## src/rtl/fl_ckpt_ctrl_pkg.sv

```systemverilog
// Shared sizing, FSM encoding and bus payloads for the free-list branch-checkpoint controller.
package fl_ckpt_ctrl_pkg;

  localparam int unsigned NUM_SUPER  = 2;
  localparam int unsigned NUM_CKPT   = 4;
  localparam int unsigned CKPT_TAG_W = $clog2(NUM_CKPT);
  localparam int unsigned CKPT_PTR_W = CKPT_TAG_W + 1;
  localparam int unsigned FL_IDX_W   = 5;

  typedef enum logic {IDLE, RECOVER} ckpt_state_e;

  typedef struct packed {
    logic                                  ckpt_avail;
    logic [NUM_SUPER-1:0][CKPT_TAG_W-1:0]  ckpt_tag;
  } DECODER_CKPT_OUT_t;

  typedef struct packed {
    logic recovering;
  } BR_CKPT_OUT_t;

  typedef struct packed {
    logic                rollback_en;
    logic [FL_IDX_W-1:0] FL_rollback_idx;
  } CKPT_FL_OUT_t;

  // Number of branches in a dispatch group, sized for pointer arithmetic.
  function automatic logic [CKPT_PTR_W-1:0] br_count(input logic [NUM_SUPER-1:0] v);
    br_count = '0;
    for (int i = 0; i < int'(NUM_SUPER); i++) br_count = br_count + CKPT_PTR_W'(v[i]);
  endfunction

endpackage

```

## src/rtl/fl_ckpt_younger_mask.sv

```systemverilog
// Marks the resolving entry and every younger entry up to the tail, wrap-aware via head-relative offsets.
module ckpt_younger_mask
  import fl_ckpt_ctrl_pkg::*;
(
  input  logic [CKPT_PTR_W-1:0] head_i,
  input  logic [CKPT_PTR_W-1:0] tail_i,
  input  logic [CKPT_TAG_W-1:0] tag_i,
  output logic [NUM_CKPT-1:0]   mask_o
);

  logic [CKPT_PTR_W-1:0] count;
  logic [CKPT_TAG_W-1:0] off_t;
  logic [CKPT_TAG_W-1:0] off_j;

  always_comb begin
    count  = tail_i - head_i;
    off_t  = tag_i - head_i[CKPT_TAG_W-1:0];
    off_j  = '0;
    mask_o = '0;
    for (int j = 0; j < int'(NUM_CKPT); j++) begin
      off_j     = CKPT_TAG_W'(j) - head_i[CKPT_TAG_W-1:0];
      mask_o[j] = (off_j >= off_t) && (CKPT_PTR_W'(off_j) < count);
    end
  end

endmodule

```

## src/rtl/fl_ckpt_ctrl.sv

```systemverilog
// Branch-checkpoint controller: snapshots FL tail per dispatched branch and
// drives a zero-cycle FL rollback on a mispredict.
module fl_ckpt_ctrl
  import fl_ckpt_ctrl_pkg::*;
(
  input  logic                                 clock,
  input  logic                                 reset,
  input  logic                                 dispatch_en_i,
  input  logic [NUM_SUPER-1:0]                 branch_valid_i,
  input  logic [NUM_SUPER-1:0][FL_IDX_W-1:0]   FL_idx_i,
  input  logic                                 resolve_valid_i,
  input  logic [CKPT_TAG_W-1:0]                resolve_tag_i,
  input  logic                                 resolve_mispredict_i,
  output logic                                 ckpt_avail_o,
  output logic [NUM_SUPER-1:0][CKPT_TAG_W-1:0] ckpt_tag_o,
  output logic                                 rollback_en_o,
  output logic [FL_IDX_W-1:0]                  FL_rollback_idx_o,
  output logic                                 recovering_o
);

  ckpt_state_e                          state_q, state_d;
  logic [CKPT_PTR_W-1:0]                head_q, head_d, tail_q, tail_d;
  logic [CKPT_PTR_W-1:0]                count_c, free_c, n_br_c;
  logic [NUM_CKPT-1:0]                  valid_q, valid_d, kill_mask_c;
  logic [NUM_CKPT-1:0][FL_IDX_W-1:0]    idx_q, idx_d;
  logic [CKPT_TAG_W-1:0]                rel_tag_c;
  logic                                 mispredict_c, hit_c, alloc_c;
  DECODER_CKPT_OUT_t                    dec_out_c;
  CKPT_FL_OUT_t                         fl_out_c;
  BR_CKPT_OUT_t                         br_out;

  ckpt_younger_mask u_mask (
    .head_i (head_q),
    .tail_i (tail_q),
    .tag_i  (resolve_tag_i),
    .mask_o (kill_mask_c)
  );

  // Availability, tag assignment and rollback decode.
  always_comb begin
    count_c   = tail_q - head_q;
    free_c    = CKPT_PTR_W'(NUM_CKPT) - count_c;
    n_br_c    = br_count(branch_valid_i);
    dec_out_c.ckpt_avail  = (state_q == IDLE) && (free_c >= n_br_c);
    dec_out_c.ckpt_tag[0] = tail_q[CKPT_TAG_W-1:0];
    dec_out_c.ckpt_tag[1] = (branch_valid_i == 2'b10) ? tail_q[CKPT_TAG_W-1:0]
                                                       : tail_q[CKPT_TAG_W-1:0] + CKPT_TAG_W'(1);
    mispredict_c = resolve_valid_i && resolve_mispredict_i;
    hit_c        = mispredict_c && valid_q[resolve_tag_i] && !reset;
    fl_out_c.rollback_en     = hit_c;
    fl_out_c.FL_rollback_idx = idx_q[resolve_tag_i];
    alloc_c   = dispatch_en_i && dec_out_c.ckpt_avail && !mispredict_c;
    rel_tag_c = resolve_tag_i - head_q[CKPT_TAG_W-1:0];
  end

  // Next-state: resolve clear, allocation, rollback truncation, then head reclaim.
  always_comb begin
    valid_d = valid_q;
    idx_d   = idx_q;
    tail_d  = tail_q;
    head_d  = head_q;
    state_d = IDLE;
    if (resolve_valid_i && !resolve_mispredict_i) valid_d[resolve_tag_i] = 1'b0;
    if (alloc_c) begin
      for (int i = 0; i < int'(NUM_SUPER); i++) begin
        if (branch_valid_i[i]) begin
          valid_d[dec_out_c.ckpt_tag[i]] = 1'b1;
          idx_d[dec_out_c.ckpt_tag[i]]   = FL_idx_i[i];
        end
      end
      tail_d = tail_q + n_br_c;
    end
    if (hit_c) begin
      valid_d = valid_d & ~kill_mask_c;
      tail_d  = head_q + CKPT_PTR_W'(rel_tag_c) + CKPT_PTR_W'(1);
      state_d = RECOVER;
    end
    // Walking head_d sequentially makes the two-step reclaim stop at the first valid entry.
    for (int k = 0; k < 2; k++) begin
      if ((head_d != tail_d) && !valid_d[head_d[CKPT_TAG_W-1:0]]) head_d = head_d + CKPT_PTR_W'(1);
    end
  end

  always_ff @(posedge clock) begin
    if (reset) begin
      state_q <= IDLE;
      head_q  <= '0;
      tail_q  <= '0;
      valid_q <= '0;
      idx_q   <= '0;
    end else begin
      state_q <= state_d;
      head_q  <= head_d;
      tail_q  <= tail_d;
      valid_q <= valid_d;
      idx_q   <= idx_d;
    end
  end

  assign br_out.recovering = (state_q == RECOVER);

  assign ckpt_avail_o      = dec_out_c.ckpt_avail;
  assign ckpt_tag_o        = dec_out_c.ckpt_tag;
  assign rollback_en_o     = fl_out_c.rollback_en;
  assign FL_rollback_idx_o = fl_out_c.FL_rollback_idx;
  assign recovering_o      = br_out.recovering;

endmodule

```

## config.mk

```make
export PLATFORM = ihp-sg13g2
export DESIGN_NAME = fl_ckpt_ctrl
export DESIGN_NICKNAME = d
export VERILOG_FILES = /design/src/rtl/fl_ckpt_ctrl_pkg.sv /design/src/rtl/fl_ckpt_younger_mask.sv /design/src/rtl/fl_ckpt_ctrl.sv
export SDC_FILE = /design/constraint.sdc
export NUM_CORES = 1
export LEC_CHECK = 0
export BUFFER_PORTS_ARGS = -buffer_cell sg13g2_buf_4
export CAP_MARGIN = 20
export CORE_MARGIN = 22
export CORE_UTILIZATION = 40
export CTS_BUF_LIST = sg13g2_buf_2
export CTS_CLUSTER_DIAMETER = 100
export CTS_CLUSTER_SIZE = 7
export DETAILED_ROUTE_END_ITERATION = 8
export GPL_TIMING_DRIVEN = 0
export PLACE_DENSITY = 0.63
export SETUP_SLACK_MARGIN = 0.3
export SLEW_MARGIN = 20
export SYNTH_ARGS = -nofsm -noshare
export SYNTH_HDL_FRONTEND = slang
export SYNTH_SLANG_ARGS = --single-unit
```

## constraint.sdc

```tcl
create_clock -name clock -period 1.7 [get_ports clock]
set_input_delay 0.085 -clock clock [delete_from_list [all_inputs] [get_ports clock]]
set_output_delay 0.085 -clock clock [all_outputs]
set_load 0.005 [all_outputs]
```

Yosys cells after proc, flatten, opt, wreduce, memory -nomap -nowiden
Cells that the tools add are included.

word-level totals
  bits of input ports = 19
  word-level logic and storage cells = 105
  bits in registers = 31
  output and inout bits = 12

cells by class
  magnitude comparators = 17
  reduce and logical (&&, ||, !) cells = 21
  muxes and demuxes = 35
  bitwise gates (word level) = 7
  eq/ne operators = 3
  add/sub/neg operators = 14

operators by type and width
  kind                   number
  $mux W20               3
  $bwmux W20             2
  $mux W4                6
  $demux W5 S2           2
  $logic_and A1 B1 Y1    16
  $lt A2 B3 Y1 const B   5
  $mux W5                3
  $lt A2 B3 Y1           4
  $mux W3                4
  $bmux W5 S2            1
  $add A3 B1 Y3 const B  3
  $and A4 B4 Y4          2
  $ge A2 B2 Y1           4
  $not A4 Y4             2
  $or A4 B4 Y4           2
  $mux W1                7
  $add A3 B2 Y3          2
  $bmux W1 S2            3
  $demux W1 S2           3
  $ge A2 B1 Y1 const B   3
  $ne A3 B3 Y1           2
  $logic_not A1 Y1       5
  $sub A1 B2 Y2 const A  2
  $sub A2 B2 Y2 const A  2
  9 further kinds        9

Logic depth before layout (Yosys ltp)
Gate-level depths: netlist of run 1.

  word-level depth = 25
  depth in mapped cells = 13
  gate-level depth less buffers = 11

Cells and area by module
A second synthesis of run 1 with hierarchy kept.

unflattened totals
  cells, all modules = 394
  area total of the unflattened synthesis = 5057.9 µm²

modules (own cells, without submodules)
  module             times used  sequential area each (µm²)  cells an instance  area each (µm²)
  fl_ckpt_ctrl       1           1518.7                      345                4589.8
  ckpt_younger_mask  1           0.0                         49                 468.1

Worst setup path after synthesis of run 1
Ideal clock, no wire load.

  path type = register to register
  from = reg head_q[2]
  to = reg head_q[2]
  clock period less this slack = 1.871 ns
  path slack = -0.171 ns
  path buffers = 1
  data arrival time = 1.752 ns
  required time = 1.582 ns
  setup time = 0.118 ns
  cell stages (with the launch flop) = 12
  path through = dfrbpq_1 > xor2_1 > and3_1 > a221oi_1 > buf_4 > a21oi_1 > mux2_1 > nor4_1 > a221oi_1 > o21ai_1 > nand3_1 > mux2_1

on the way
  word-level cells in the longest chain between the ends = 19
  elaborated cells on any way between the ends = 36
  those cells by class = 6 x add/sub; 5 x order compare; 2 x eq/ne; 10 x mux; 2 x bitwise; 11 x reduce/logical

ends and longest elaborated chain
  item                              RTL line                                        RTL
  from (decl)                       fl_ckpt_ctrl.sv:22                              logic [CKPT_PTR_W-1:0] head_q, head_d, tail_q, tail_d;
  from (signal assigned)            fl_ckpt_ctrl.sv:87                              head_q <= '0;
  from (signal assigned)            fl_ckpt_ctrl.sv:93                              head_q <= head_d;
  $sub A3 B3 Y3                     fl_ckpt_younger_mask.sv:16, fl_ckpt_ctrl.sv:41
  $sub A3 B3 Y3                     fl_ckpt_ctrl.sv:42                              free_c = CKPT_PTR_W'(NUM_CKPT) - count_c;
  $ge A3 B2 Y1                      fl_ckpt_ctrl.sv:44                              dec_out_c.ckpt_avail = (state_q == IDLE) && (free_c >= n_br_c);
  $logic_and A1 B1 Y1               fl_ckpt_ctrl.sv:44
  $logic_and A1 B1 Y1 (2 in a row)  fl_ckpt_ctrl.sv:52                              alloc_c = dispatch_en_i && dec_out_c.ckpt_avail && !mispredict_c;
  $mux W4                           fl_ckpt_ctrl.sv:64                              if (alloc_c) begin
  $and A4 B4 Y4                     fl_ckpt_ctrl.sv:74                              valid_d = valid_d & ~kill_mask_c;
  $mux W4                           fl_ckpt_ctrl.sv:73                              if (hit_c) begin
  [2 not listed]                    -
  $logic_not A1 Y1                  fl_ckpt_ctrl.sv:80                              if ((head_d != tail_d) && !valid_d[head_d[CKPT_TAG_W-1:0]]) head_d = head_d + CKPT_PTR_W'(1);
  $logic_and A1 B1 Y1               fl_ckpt_ctrl.sv:80
  $mux W3                           fl_ckpt_ctrl.sv:80
  $bmux W1 S2                       fl_ckpt_ctrl.sv:80
  $mux W1 (not written as such)     fl_ckpt_ctrl.sv:80
  $logic_not A1 Y1                  fl_ckpt_ctrl.sv:80
  $logic_and A1 B1 Y1               fl_ckpt_ctrl.sv:80
  $mux W3 (*)                       fl_ckpt_ctrl.sv:80

Every way passes the cells marked *; elsewhere a longest branch is shown, timed or not. The select of a mux whose other input is x is not followed.
A chain may end at the register's enable or synchronous reset.

Worst setup path in the final report of run 1
  from = reg tail_q[1]
  to = reg head_q[2]

on the way
  word-level cells in the longest chain between the ends = 22
  elaborated cells on any way between the ends = 51
  those cells by class = 5 x add/sub; 9 x order compare; 2 x eq/ne; 18 x mux; 4 x bitwise; 13 x reduce/logical

ends and longest elaborated chain
  item                                                                    RTL line            RTL
  from (decl)                                                             fl_ckpt_ctrl.sv:22
  from (signal assigned)                                                  fl_ckpt_ctrl.sv:94  tail_q <= tail_d;
  parallel branches: the longest is 21 deep, another holds $sub A3 B3 Y3  -
  $mux W3 (*)                                                             fl_ckpt_ctrl.sv:80

Mark *: on every way between the ends. The select of a mux whose other input is x is not followed.

==> summary.txt, run 1 <==
Dpl ws - -0.627 ns
CTS buffer count - 9
Share of the synthesized area in the top cell type - 0.313
R2r setup slk - -0.37 ns
PortBufs - 29
Power Density - 376 nW/µm²
FF+latch count, synth - 31
1st-pass router iterations - 4
Fmax - 484 MHz
Clock Sinks - 31
Setup crit start kind - register
Synth cell count leaders - nor2_1 (47), nand2_1 (38), dfrbpq_1 (31)
CP Data Required Time - 1.82 ns
Area growth from synthesis to layout - 39.8%
CP delay by family, top - compound AO/OA/AOI/OAI gates
Share of layout cells above drive strength 1 - 0.239
Worst slew pin tran - 0.331 ns
# hold bufs at CTS - 0
Max-fanout violation count - 0
Static leakage - 343 nW
Design area - 6790 µm²
Setup crit start - tail_q[1]$_SDFF_PP0_
RSZ-0062 raised after global routing - true
Largest net degree at the start of global routing - 9
CTS tree - done
Max stage delay on crit path - 0.22 ns
Wirelength per Cell - 24.9 µm
GP Congestion - 0.520
Distinct cells, synth - 33
DR DRC count - 0
HPWL Detailed - 9660 µm
Reg2reg start - tail_q[1]$_SDFF_PP0_
Post-synthesis cell count - 361
Simple-gate area share of the yosys netlist - 0.287
Die area - 23800 µm²
Root Buffer Master - buf_2
Core ar. - 11600 µm²
Main synth FF type - dfrbpq_1
Post-Place Cell Area - 5690 µm²
Initial Util - 0.417
Yosys warns - 1
R2R Path End - head_q[2]$_SDFF_PP0_
Largest area contributor in the netlist - dfrbpq_1
Slowest-stage cell, CP - a221oi_1
Final WS setup - -0.365 ns
MaxCap Viol Count - 0
Critical Path AT - 2.18 ns
Highest ir drop seen on vdd - 0.00703 V
Crit. End Element - register
Clock Skew - 0.0129 ns
Failing checks - negative setup slack
First-pass GRT wire length - 19900 µm
Max_slew headroom - 0.868
Crit path to - head_q[2]$_SDFF_PP0_
WP depth - 16
Initial antenna violation count - 0
CTS max path bufs - 2
Period utilization - 1.21
Synth area leaders - dfrbpq_1 (31%), nor2_1 (7.0%), a221oi_1 (6.0%)
Worst hold path class - input port to register
Num rows - 28
Fin crit period - 2.07 ns
Mean Syn Cell Area - 13.4 µm²
Seq/Total Area, Yosys - 0.313
Via count - 3153
CP max FO - 5
Outcome - complete, but fails checks
Cell Area, Synth - 4860 µm²
First-iteration detailed-routing DRC count - 199
R2R depth - 16
Later-pin clock latency in the skew report - 0.24 ns
DIE WIDTH - 154 µm
Vias per inst - 6.09
CP Class - register to register
Total track usage - 0.0728
Nets@finish - 533
Final Hold Fails - 0
Vias in the first global route - 3116
Final setup viols - 10
H-tree depth - 3
Die Y-Extent - 154 µm
Final WL - 12900 µm
Top-count cell post-synth - nor2_1
CTS clock-pin slew for the worst setup and hold paths - 0.07 ns
Routed Antenna Nets - 0
Well tap count - 0
Grt total ovfl - 0
Cell Chain, Critical Path - buf_8 -> buf_16 -> nand2b_1 -> and3_1 -> a221oi_1 -> buf_4 -> buf_8 -> buf_16 -> buf_8 -> a22oi_1 -> o21ai_1 -> o21ai_1 -> a221oi_1 -> o21ai_1 -> nand3_1 -> mux2_1
Main combinational cell family by area after synthesis - simple AND/OR/NAND/NOR gates
Buf+Inv Stages, Crit Path - 6
Slew Limit Fails - 0
Mux cell area share after synthesis - 0.0777
XOR/XNOR share of the synthesized area - 0.0329
Compound-Gate Fraction of Synth Area - 0.212
Antenna cells - 0
# IOs - 31
[where the power goes]
group,internal (mW),switching [mW]
Clock,0.162,0.193
Sequential,1.06,0.0364
Combinational,0.561,0.540
Total,1.79,0.769
[per-stage QoR]
stage | cells | utilization | setup TNS [ns] | hold WS [ns] | power (mW)
final | 518 | 0.584 | -1.38 | 0.0992 | 2.55
after global routing | 518 | 0.584 | -3.12 | 0.0570 | 2.67
after CTS | 506 | 0.562 | -0.909 | 0.0669 | 2.48
after detailed placement | 444 | 0.489 | -4.18 | 0.295 | 1.95
after global placement | 420 | 0.474 | -1.16 | 0.293 | 1.91
after floorplan | 391 | - | -0.114 | 0.255 | 1.71
[worst min-delay path, cell delays in order]
cell and delay (ns):
buf_4 0.07, buf_1 0.10, nor2_2 0.05
[state kept, by name (all words and copies together), names as in the netlist]
name          cells
tail_q            3
idx_q            20
valid_q           4
recovering_o      1
head_q            3
[placed cells by master, fill, tap and decap left out, types with 18 or more instances in the layout]
| master | count |
|---|---|
| buf_4 | 31 |
| inv_1 | 18 |
| nand2_1 | 34 |
| a221oi_1 | 20 |
| a21oi_1 | 24 |
| buf_1 | 66 |
| tiehi | 31 |
| buf_8 | 20 |
| nor2_1 | 39 |
| buf_2 | 30 |
| o21ai_1 | 29 |
| dfrbpq_1 | 25 |
[layout make-up]
type                    instances  area, µm²
fillers                       653       4840
multi-input cells             286       3110
clock buffers                  14        127
tie cells                      31        225
inverters                      18       99.8
clock inverters                 1       5.44
repair buffers                112       1400
plain buffers                  25        296
flip-flops and latches         31       1530
[worst min-delay path by stage]
| stage | start | endpoint | slack [ns] | cells after the start |
|---|---|---|---|---|
| floorplan | recovering_o$_SDFF_PP0_ | recovering_o | 0.25 | 0 |
| global placement | idx_q[16]$_SDFFE_PP0P_ | idx_q[16]$_SDFFE_PP0P_ | 0.29 | 2 |
| detailed placement | idx_q[0]$_SDFFE_PP0P_ | idx_q[0]$_SDFFE_PP0P_ | 0.29 | 2 |
| CTS | reset | valid_q[2]$_SDFF_PP0_ | 0.07 | 3 |
| global route | reset | valid_q[2]$_SDFF_PP0_ | 0.06 | 3 |
| finish | reset | valid_q[2]$_SDFF_PP0_ | 0.1 | 3 |
[kinds of logic (layout without fill, tap and decap cells)]
kind of cell	after synthesis	in the layout
muxes	13	13
DFF	31	31
xor gates and xnor gates	11	11
and+or+nand+nor	165	165
buffers and inverters	43	170
other	1	31
AOI/OAI and AO/OA	97	97
[what timing repair did]
item / CTS / global route
resized for setup: 66 / 25
endpoints found under the hold margin: 0 / 0
setup buffers: 47 / 12
pin swaps: 17 / 16
setup endpoints to repair: 33 / 32
[routing by layer]
metal	wire [µm]	GRT usage	vias up
Metal5	1	0	-
Metal4	784	0.00486	2
Metal3	5290	0.106	146
Metal2	6830	0.191	1416
Metal1	-	-	1589
Power figures use the tool's default switching activity.
==> run 2, diff against run 1 <==
CORE_MARGIN = 20   (was 22)
REMOVE_ABC_BUFFERS = 1   (was unset)
==> run 2 against run 1 <==
  * Critical path type unchanged
  * Design area up 7.7%
  * Clock power down 12%
  * The run still ends with negative setup slack unresolved
  * Combinational power up 13%
  * Highest routed layer unchanged
  * Die area down 5.1%
  * Largest power group is now combinational cells
  * Final cell count up 4.6%
  * Worst setup slack worse by 0.040 ns
  * Via count up 9.9%
  * Sequential power about the same
  * First-iteration DRC count up 60%
  * Maximum frequency down 1.9%
==> summary.txt, run 2 (synthesis results as in run 1) <==
Final WL - 14900 µm
Grt total ovfl - 0
Outcome - complete, but fails checks
Initial Util - 0.417
First-pass GRT wire length - 21800 µm
CTS buffer count - 9
Initial antenna violation count - 0
Final setup TNS - -5.25 ns
Worst Hold Path EP - idx_q[2]$_SDFFE_PP0P_
Share of layout cells above drive strength 1 - 0.284
Core ar. - 11600 µm²
Fin crit period - 2.11 ns
RSZ-0062 raised after global routing - true
Most frequent cells in the layout - buf_1 (85), nand2_1 (36), buf_4 (32), tiehi (31), o21ai_1 (29)
Die Y-Extent - 150 µm
Reg2reg start - tail_q[1]$_SDFF_PP0_
Vias per inst - 6.39
Num rows - 28
Final WS setup - -0.406 ns
Final setup viols - 15
Multi-input gate area - 3210 µm²
H-tree depth - 3
Total track usage - 0.0880
Crit. End Element - register
Biggest regs - idx_q (20), valid_q (4)
Vias in the first global route - 3270
Max stage delay on crit path - 0.21 ns
CP delay by family, top - compound AO/OA/AOI/OAI gates
Critical Path AT - 2.28 ns
CP max FO - 7
CTS clock-pin slew for the worst setup and hold paths - 0.09 ns
CP Class - register to register
Top reg by flops - idx_q
Cell Chain, Critical Path - buf_8 -> buf_8 -> nand2b_1 -> and3_1 -> a221oi_1 -> buf_2 -> buf_8 -> nand3_1 -> buf_4 -> a21o_1 -> o21ai_1 -> a221oi_1 -> o21ai_1 -> nand3_1 -> mux2_1
Final core occ - 0.629
Global Route Metal2 Usage - 0.226
Setup crit start kind - register
MaxCap Viol Count - 0
Root Buffer Master - buf_2
Nets@finish - 562
CTS max path bufs - 2
Slowest-stage cell, CP - dfrbpq_2
Largest net degree at the start of global routing - 9
Later-pin clock latency in the skew report - 0.28 ns
Buf+Inv Stages, Crit Path - 5
# IOs - 31
Hold path depth - 5
Max reg flops - 20
Fmax - 475 MHz
Clock Skew - 0.0346 ns
CTS tree - done
Max-fanout violation count - 0
First-iteration detailed-routing DRC count - 319
Global routing's busiest layer - Metal2
Dpl ws - -0.924 ns
Worst hold path class - input port to register
Slew Limit Fails - 0
DR DRC count - 0
Failing checks - negative setup slack
GR Util Metal4 - 0.0160
1st-pass router iterations - 4
Highest ir drop seen on vdd - 0.00700 V
Area growth from synthesis to layout - 50.6%
Static leakage - 328 nW
Routed Antenna Nets - 0
R2r setup slk - -0.41 ns
GP Congestion - 0.508
DIE WIDTH - 150 µm
Power Density - 360 nW/µm²
Max_slew headroom - 0.837
Wirelength per Cell - 27.5 µm
Fill count - 597
Worst Hold Launch - FL_idx_i[2]
Worst slew pin tran - 0.409 ns
Most common cell after layout, fill and taps aside - buf_1
R2R depth - 15
Final Hold Fails - 0
GRT Metal3 Usage - 0.124
Clock Sinks - 31
PortBufs - 30
Die area - 22600 µm²
Crit path top cell by count - buf_8
R2R Path End - head_q[2]$_SDFF_PP0_
HPWL Detailed - 8950 µm
CP Data Required Time - 1.87 ns
Via count - 3466
Antenna cells - 0
Storage element area - 1530 µm²
Well tap count - 0
Period utilization - 1.24
[run 2: cell types whose count changed in the layout (fill, tap and decap cells not counted), moves of 4 or more]
cell     change
nor2b_2      +4
a21oi_2      +8
nor2_2      +12
buf_16       +4
nor2b_1      -4
nor2_1      -12
buf_1       +19
buf_8        +6
a21oi_1      -8
buf_2        -5
[run 2: repair_timing]
| action | CTS | global route |
|---|---|---|
| resized for setup | 123 | 41 |
| pin swaps | 20 | 15 |
| hold buffers | 0 | 0 |
| setup buffers | 81 | 16 |
| endpoints found under the setup margin | 32 | 32 |
[run 2: layout make-up]
cell class                      instances  share of cell area
Inverter                               18              0.0141
Tie cell                               31              0.0308
Timing Repair Buffer                  166               0.295
Sequential cell                        31               0.209
Multi-Input combinational cell        286               0.439
Clock inverter                          1            0.000744
Clock buffer                            9              0.0112
[run 2: worst min-delay path, cell delays in order]
cell	delay (ns)
buf_4	0.06
nand2_1	0.04
o21ai_1	0.05
a221oi_1	0.11
nor3_1	0.04
[run 2: per-stage QoR]
stage	hold slack, ns	power (mW)	instances	cell area (µm²)
final	0.132	2.63	542	7310
after global placement	0.285	1.84	396	5240
after detailed placement	0.285	1.89	435	5520
after CTS	0.130	2.51	526	6940
after floorplan	0.141	1.63	366	4800
after global routing	0.118	2.76	542	7310
[run 2: worst max-delay path by stage]
| stage | slack (ns) | endpoint | startpoint | cells past startpoint |
|---|---|---|---|---|
| floorplan | -0.80 | head_q[2]$_SDFF_PP0_ | tail_q[0]$_SDFF_PP0_ | 10 |
| global placement | -1.76 | head_q[2]$_SDFF_PP0_ | tail_q[0]$_SDFF_PP0_ | 10 |
| detailed placement | -0.92 | head_q[2]$_SDFF_PP0_ | tail_q[0]$_SDFF_PP0_ | 15 |
| CTS | -0.26 | head_q[2]$_SDFF_PP0_ | tail_q[0]$_SDFF_PP0_ | 16 |
| global route | -0.51 | head_q[1]$_SDFF_PP0_ | tail_q[0]$_SDFF_PP0_ | 18 |
| finish | -0.41 | head_q[2]$_SDFF_PP0_ | tail_q[1]$_SDFF_PP0_ | 15 |
[run 2: per-layer routing]
| metal | part of all wire | routed length (µm) | vias up |
|---|---|---|---|
| Metal5 | 0.0022 | 33 | - |
| Metal4 | 0.13 | 1950 | 9 |
| Metal3 | 0.39 | 5750 | 261 |
| Metal2 | 0.48 | 7190 | 1553 |
| Metal1 | - | - | 1643 |
[run 2: where the power goes]
part           switching [mW]  internal, mW
registers              0.0242          1.06
logic                   0.612         0.625
clock network           0.207         0.106
total                   0.843          1.79
==> run 3, diff against run 2 <==
BUFFER_PORTS_ARGS = unset   (was -buffer_cell sg13g2_buf_4)
DONT_BUFFER_PORTS = 1   (was unset)
PLACE_DENSITY = 0.54   (was 0.63)
==> run 3 against run 2 <==
  * The flow still finishes with violations (negative setup slack)
  * Wire length shrank 9.8%
  * Via count shrank 11%
  * Maximum frequency grew 2.9%
  * Clock power shrank 3%
  * Sequential power is essentially flat
  * Largest power group is now registers
  * Hold slack lost 0.12 ns
  * Register-to-register slack gained 0.06 ns
  * Worst setup slack gained 0.059 ns
  * Critical path depth is the same
  * Final cell count shrank 10%
  * Non-clock buffer count shrank 56
  * Sequential cell count is the same
==> summary.txt, run 3 (synthesis results as in run 1) <==
Power Density - 374 nW/µm²
First-pass GRT wire length - 19100 µm
CTS tree - done
Die area - 22600 µm²
Wirelength per Cell - 27.7 µm
GP Congestion - 0.544
Nets@finish - 506
Sw Pwr - 0.759 mW
Worst hold path class - input port to register
Multi-input gate area - 3240 µm²
Initial Util - 0.417
Max_slew headroom - 0.864
Static leakage - 359 nW
CTS max path bufs - 2
Top reg by flops - idx_q
Later-pin clock latency in the skew report - 0.26 ns
Highest ir drop seen on vdd - 0.00534 V
Max-fanout violation count - 0
Vias in the first global route - 2818
Via count - 3102
DIE WIDTH - 150 µm
Root Buffer Master - buf_2
Most common cell after layout, fill and taps aside - buf_1
Fin crit period - 2.05 ns
Storage element area - 1530 µm²
MaxCap Viol Count - 0
Final worst hold slack - 0.0101 ns
Routed Antenna Nets - 0
Final core occ - 0.556
Final WS setup - -0.346 ns
Final Total Pwr - 2.42 mW
Final Hold Fails - 0
PortBufs - 0
Worst slew pin tran - 0.342 ns
Initial antenna violation count - 0
Fmax - 489 MHz
Final WL - 13500 µm
Crit. End Element - register
Final setup viols - 10
Fill count - 665
Switching Fraction - 0.314
Antenna cells - 0
HPWL Detailed - 8330 µm
Vias per inst - 6.38
Period utilization - 1.20
Core ar. - 11600 µm²
Area growth from synthesis to layout - 33.2%
Most frequent cells in the layout - buf_1 (76), nand2_1 (34), tiehi (31), o21ai_1 (29)
Sequential Power Share - 0.448
Share of layout cells above drive strength 1 - 0.228
Internal - 1.66 mW
Max reg flops - 20
CTS clock-pin slew for the worst setup and hold paths - 0.07 ns
CP max FO - 8
1st-pass router iterations - 4
Outcome - complete, but fails checks
Setup crit start kind - register
First-iteration detailed-routing DRC count - 261
CP Data Required Time - 1.85 ns
Clk pwr share - 0.125
Total track usage - 0.0784
CTS buffer count - 9
Biggest regs - idx_q (20), valid_q (4)
Num rows - 28
Grt total ovfl - 0
Clock Sinks - 31
H-tree depth - 3
Final setup TNS - -2.97 ns
Die Y-Extent - 150 µm
DR DRC count - 0
RSZ-0062 raised after global routing - true
Largest net degree at the start of global routing - 30
CP Class - register to register
Power share of the combinational group - 0.427
Well tap count - 0
Clock Skew - 0.0213 ns
Critical Path AT - 2.20 ns
Failing checks - negative setup slack
# IOs - 31
Slew Limit Fails - 0
run 3: critical path, stage by stage (launching register included):
cell and delay [ns]:
dfrbpq_2 0.20, buf_8 0.08, buf_8 0.08, nand2b_2 0.11, and3_1 0.10, a221oi_1 0.15
buf_4 0.15, buf_16 0.08, nand2_2 0.06, buf_8 0.09, buf_1 0.09, a21oi_1 0.14
mux4_1 0.25, nand2b_1 0.10, nand3_1 0.11, mux2_1 0.15
run 3: metrics by stage:
stage	area, µm²	cells	setup WS, ns
finish	6470	486	-0.346
floorplan	4800	366	-0.800
CTS	6060	463	-0.284
detailed placement	4980	390	-1.09
global placement	4800	366	-1.87
global route	6470	486	-0.491
run 3: worst paths after layout:
check                           cells past startpoint  slack [ns]               endpoint                  start
worst max-delay path                               15       -0.35   head_q[2]$_SDFF_PP0_   head_q[1]$_SDFF_PP0_
worst min-delay path                                2        0.01  idx_q[3]$_SDFFE_PP0P_      branch_valid_i[0]
worst max register to register                     15       -0.35   head_q[2]$_SDFF_PP0_   head_q[1]$_SDFF_PP0_
worst min register to register                      2        0.31  idx_q[2]$_SDFFE_PP0P_  idx_q[2]$_SDFFE_PP0P_
run 3: what timing repair did:
item                                   in CTS  in global routing
gates resized for setup                    99                 39
cloned                                      0                  0
hold buffers                                1                  1
setup endpoints to repair                  31                 31
setup buffers                              62                 17
pin swaps                                  23                 13
endpoints found under the hold margin      29                  2
run 3: layout make-up:
class / instances / share of cell area
Inverter: 18 / 0.0160
Clock inverter: 1 / 0.000842
Sequential cell: 31 / 0.236
Clock buffer: 9 / 0.0126
Timing Repair Buffer: 110 / 0.198
Multi-Input combinational cell: 286 / 0.502
Tie cell: 31 / 0.0348
run 3: power by group through the flow:
stage	Combinational, mW	Clock [mW]	Sequential, mW
2_1_floorplan	0.505	0	1.13
3_3_place_gp	0.617	0	1.16
3_5_place_dp	0.712	0	1.10
4_1_cts	0.926	0.314	1.08
5_1_grt	1.11	0.351	1.08
6_report	1.03	0.303	1.08
run 3: layer usage:
layer / track usage / wire, µm / vias to the layer above
Metal1: - / - / 1528
Metal2: 0.209 / 6850 / 1426
Metal3: 0.111 / 5400 / 143
Metal4: 0.00603 / 1160 / 5
Metal5: 0 / 52 / -
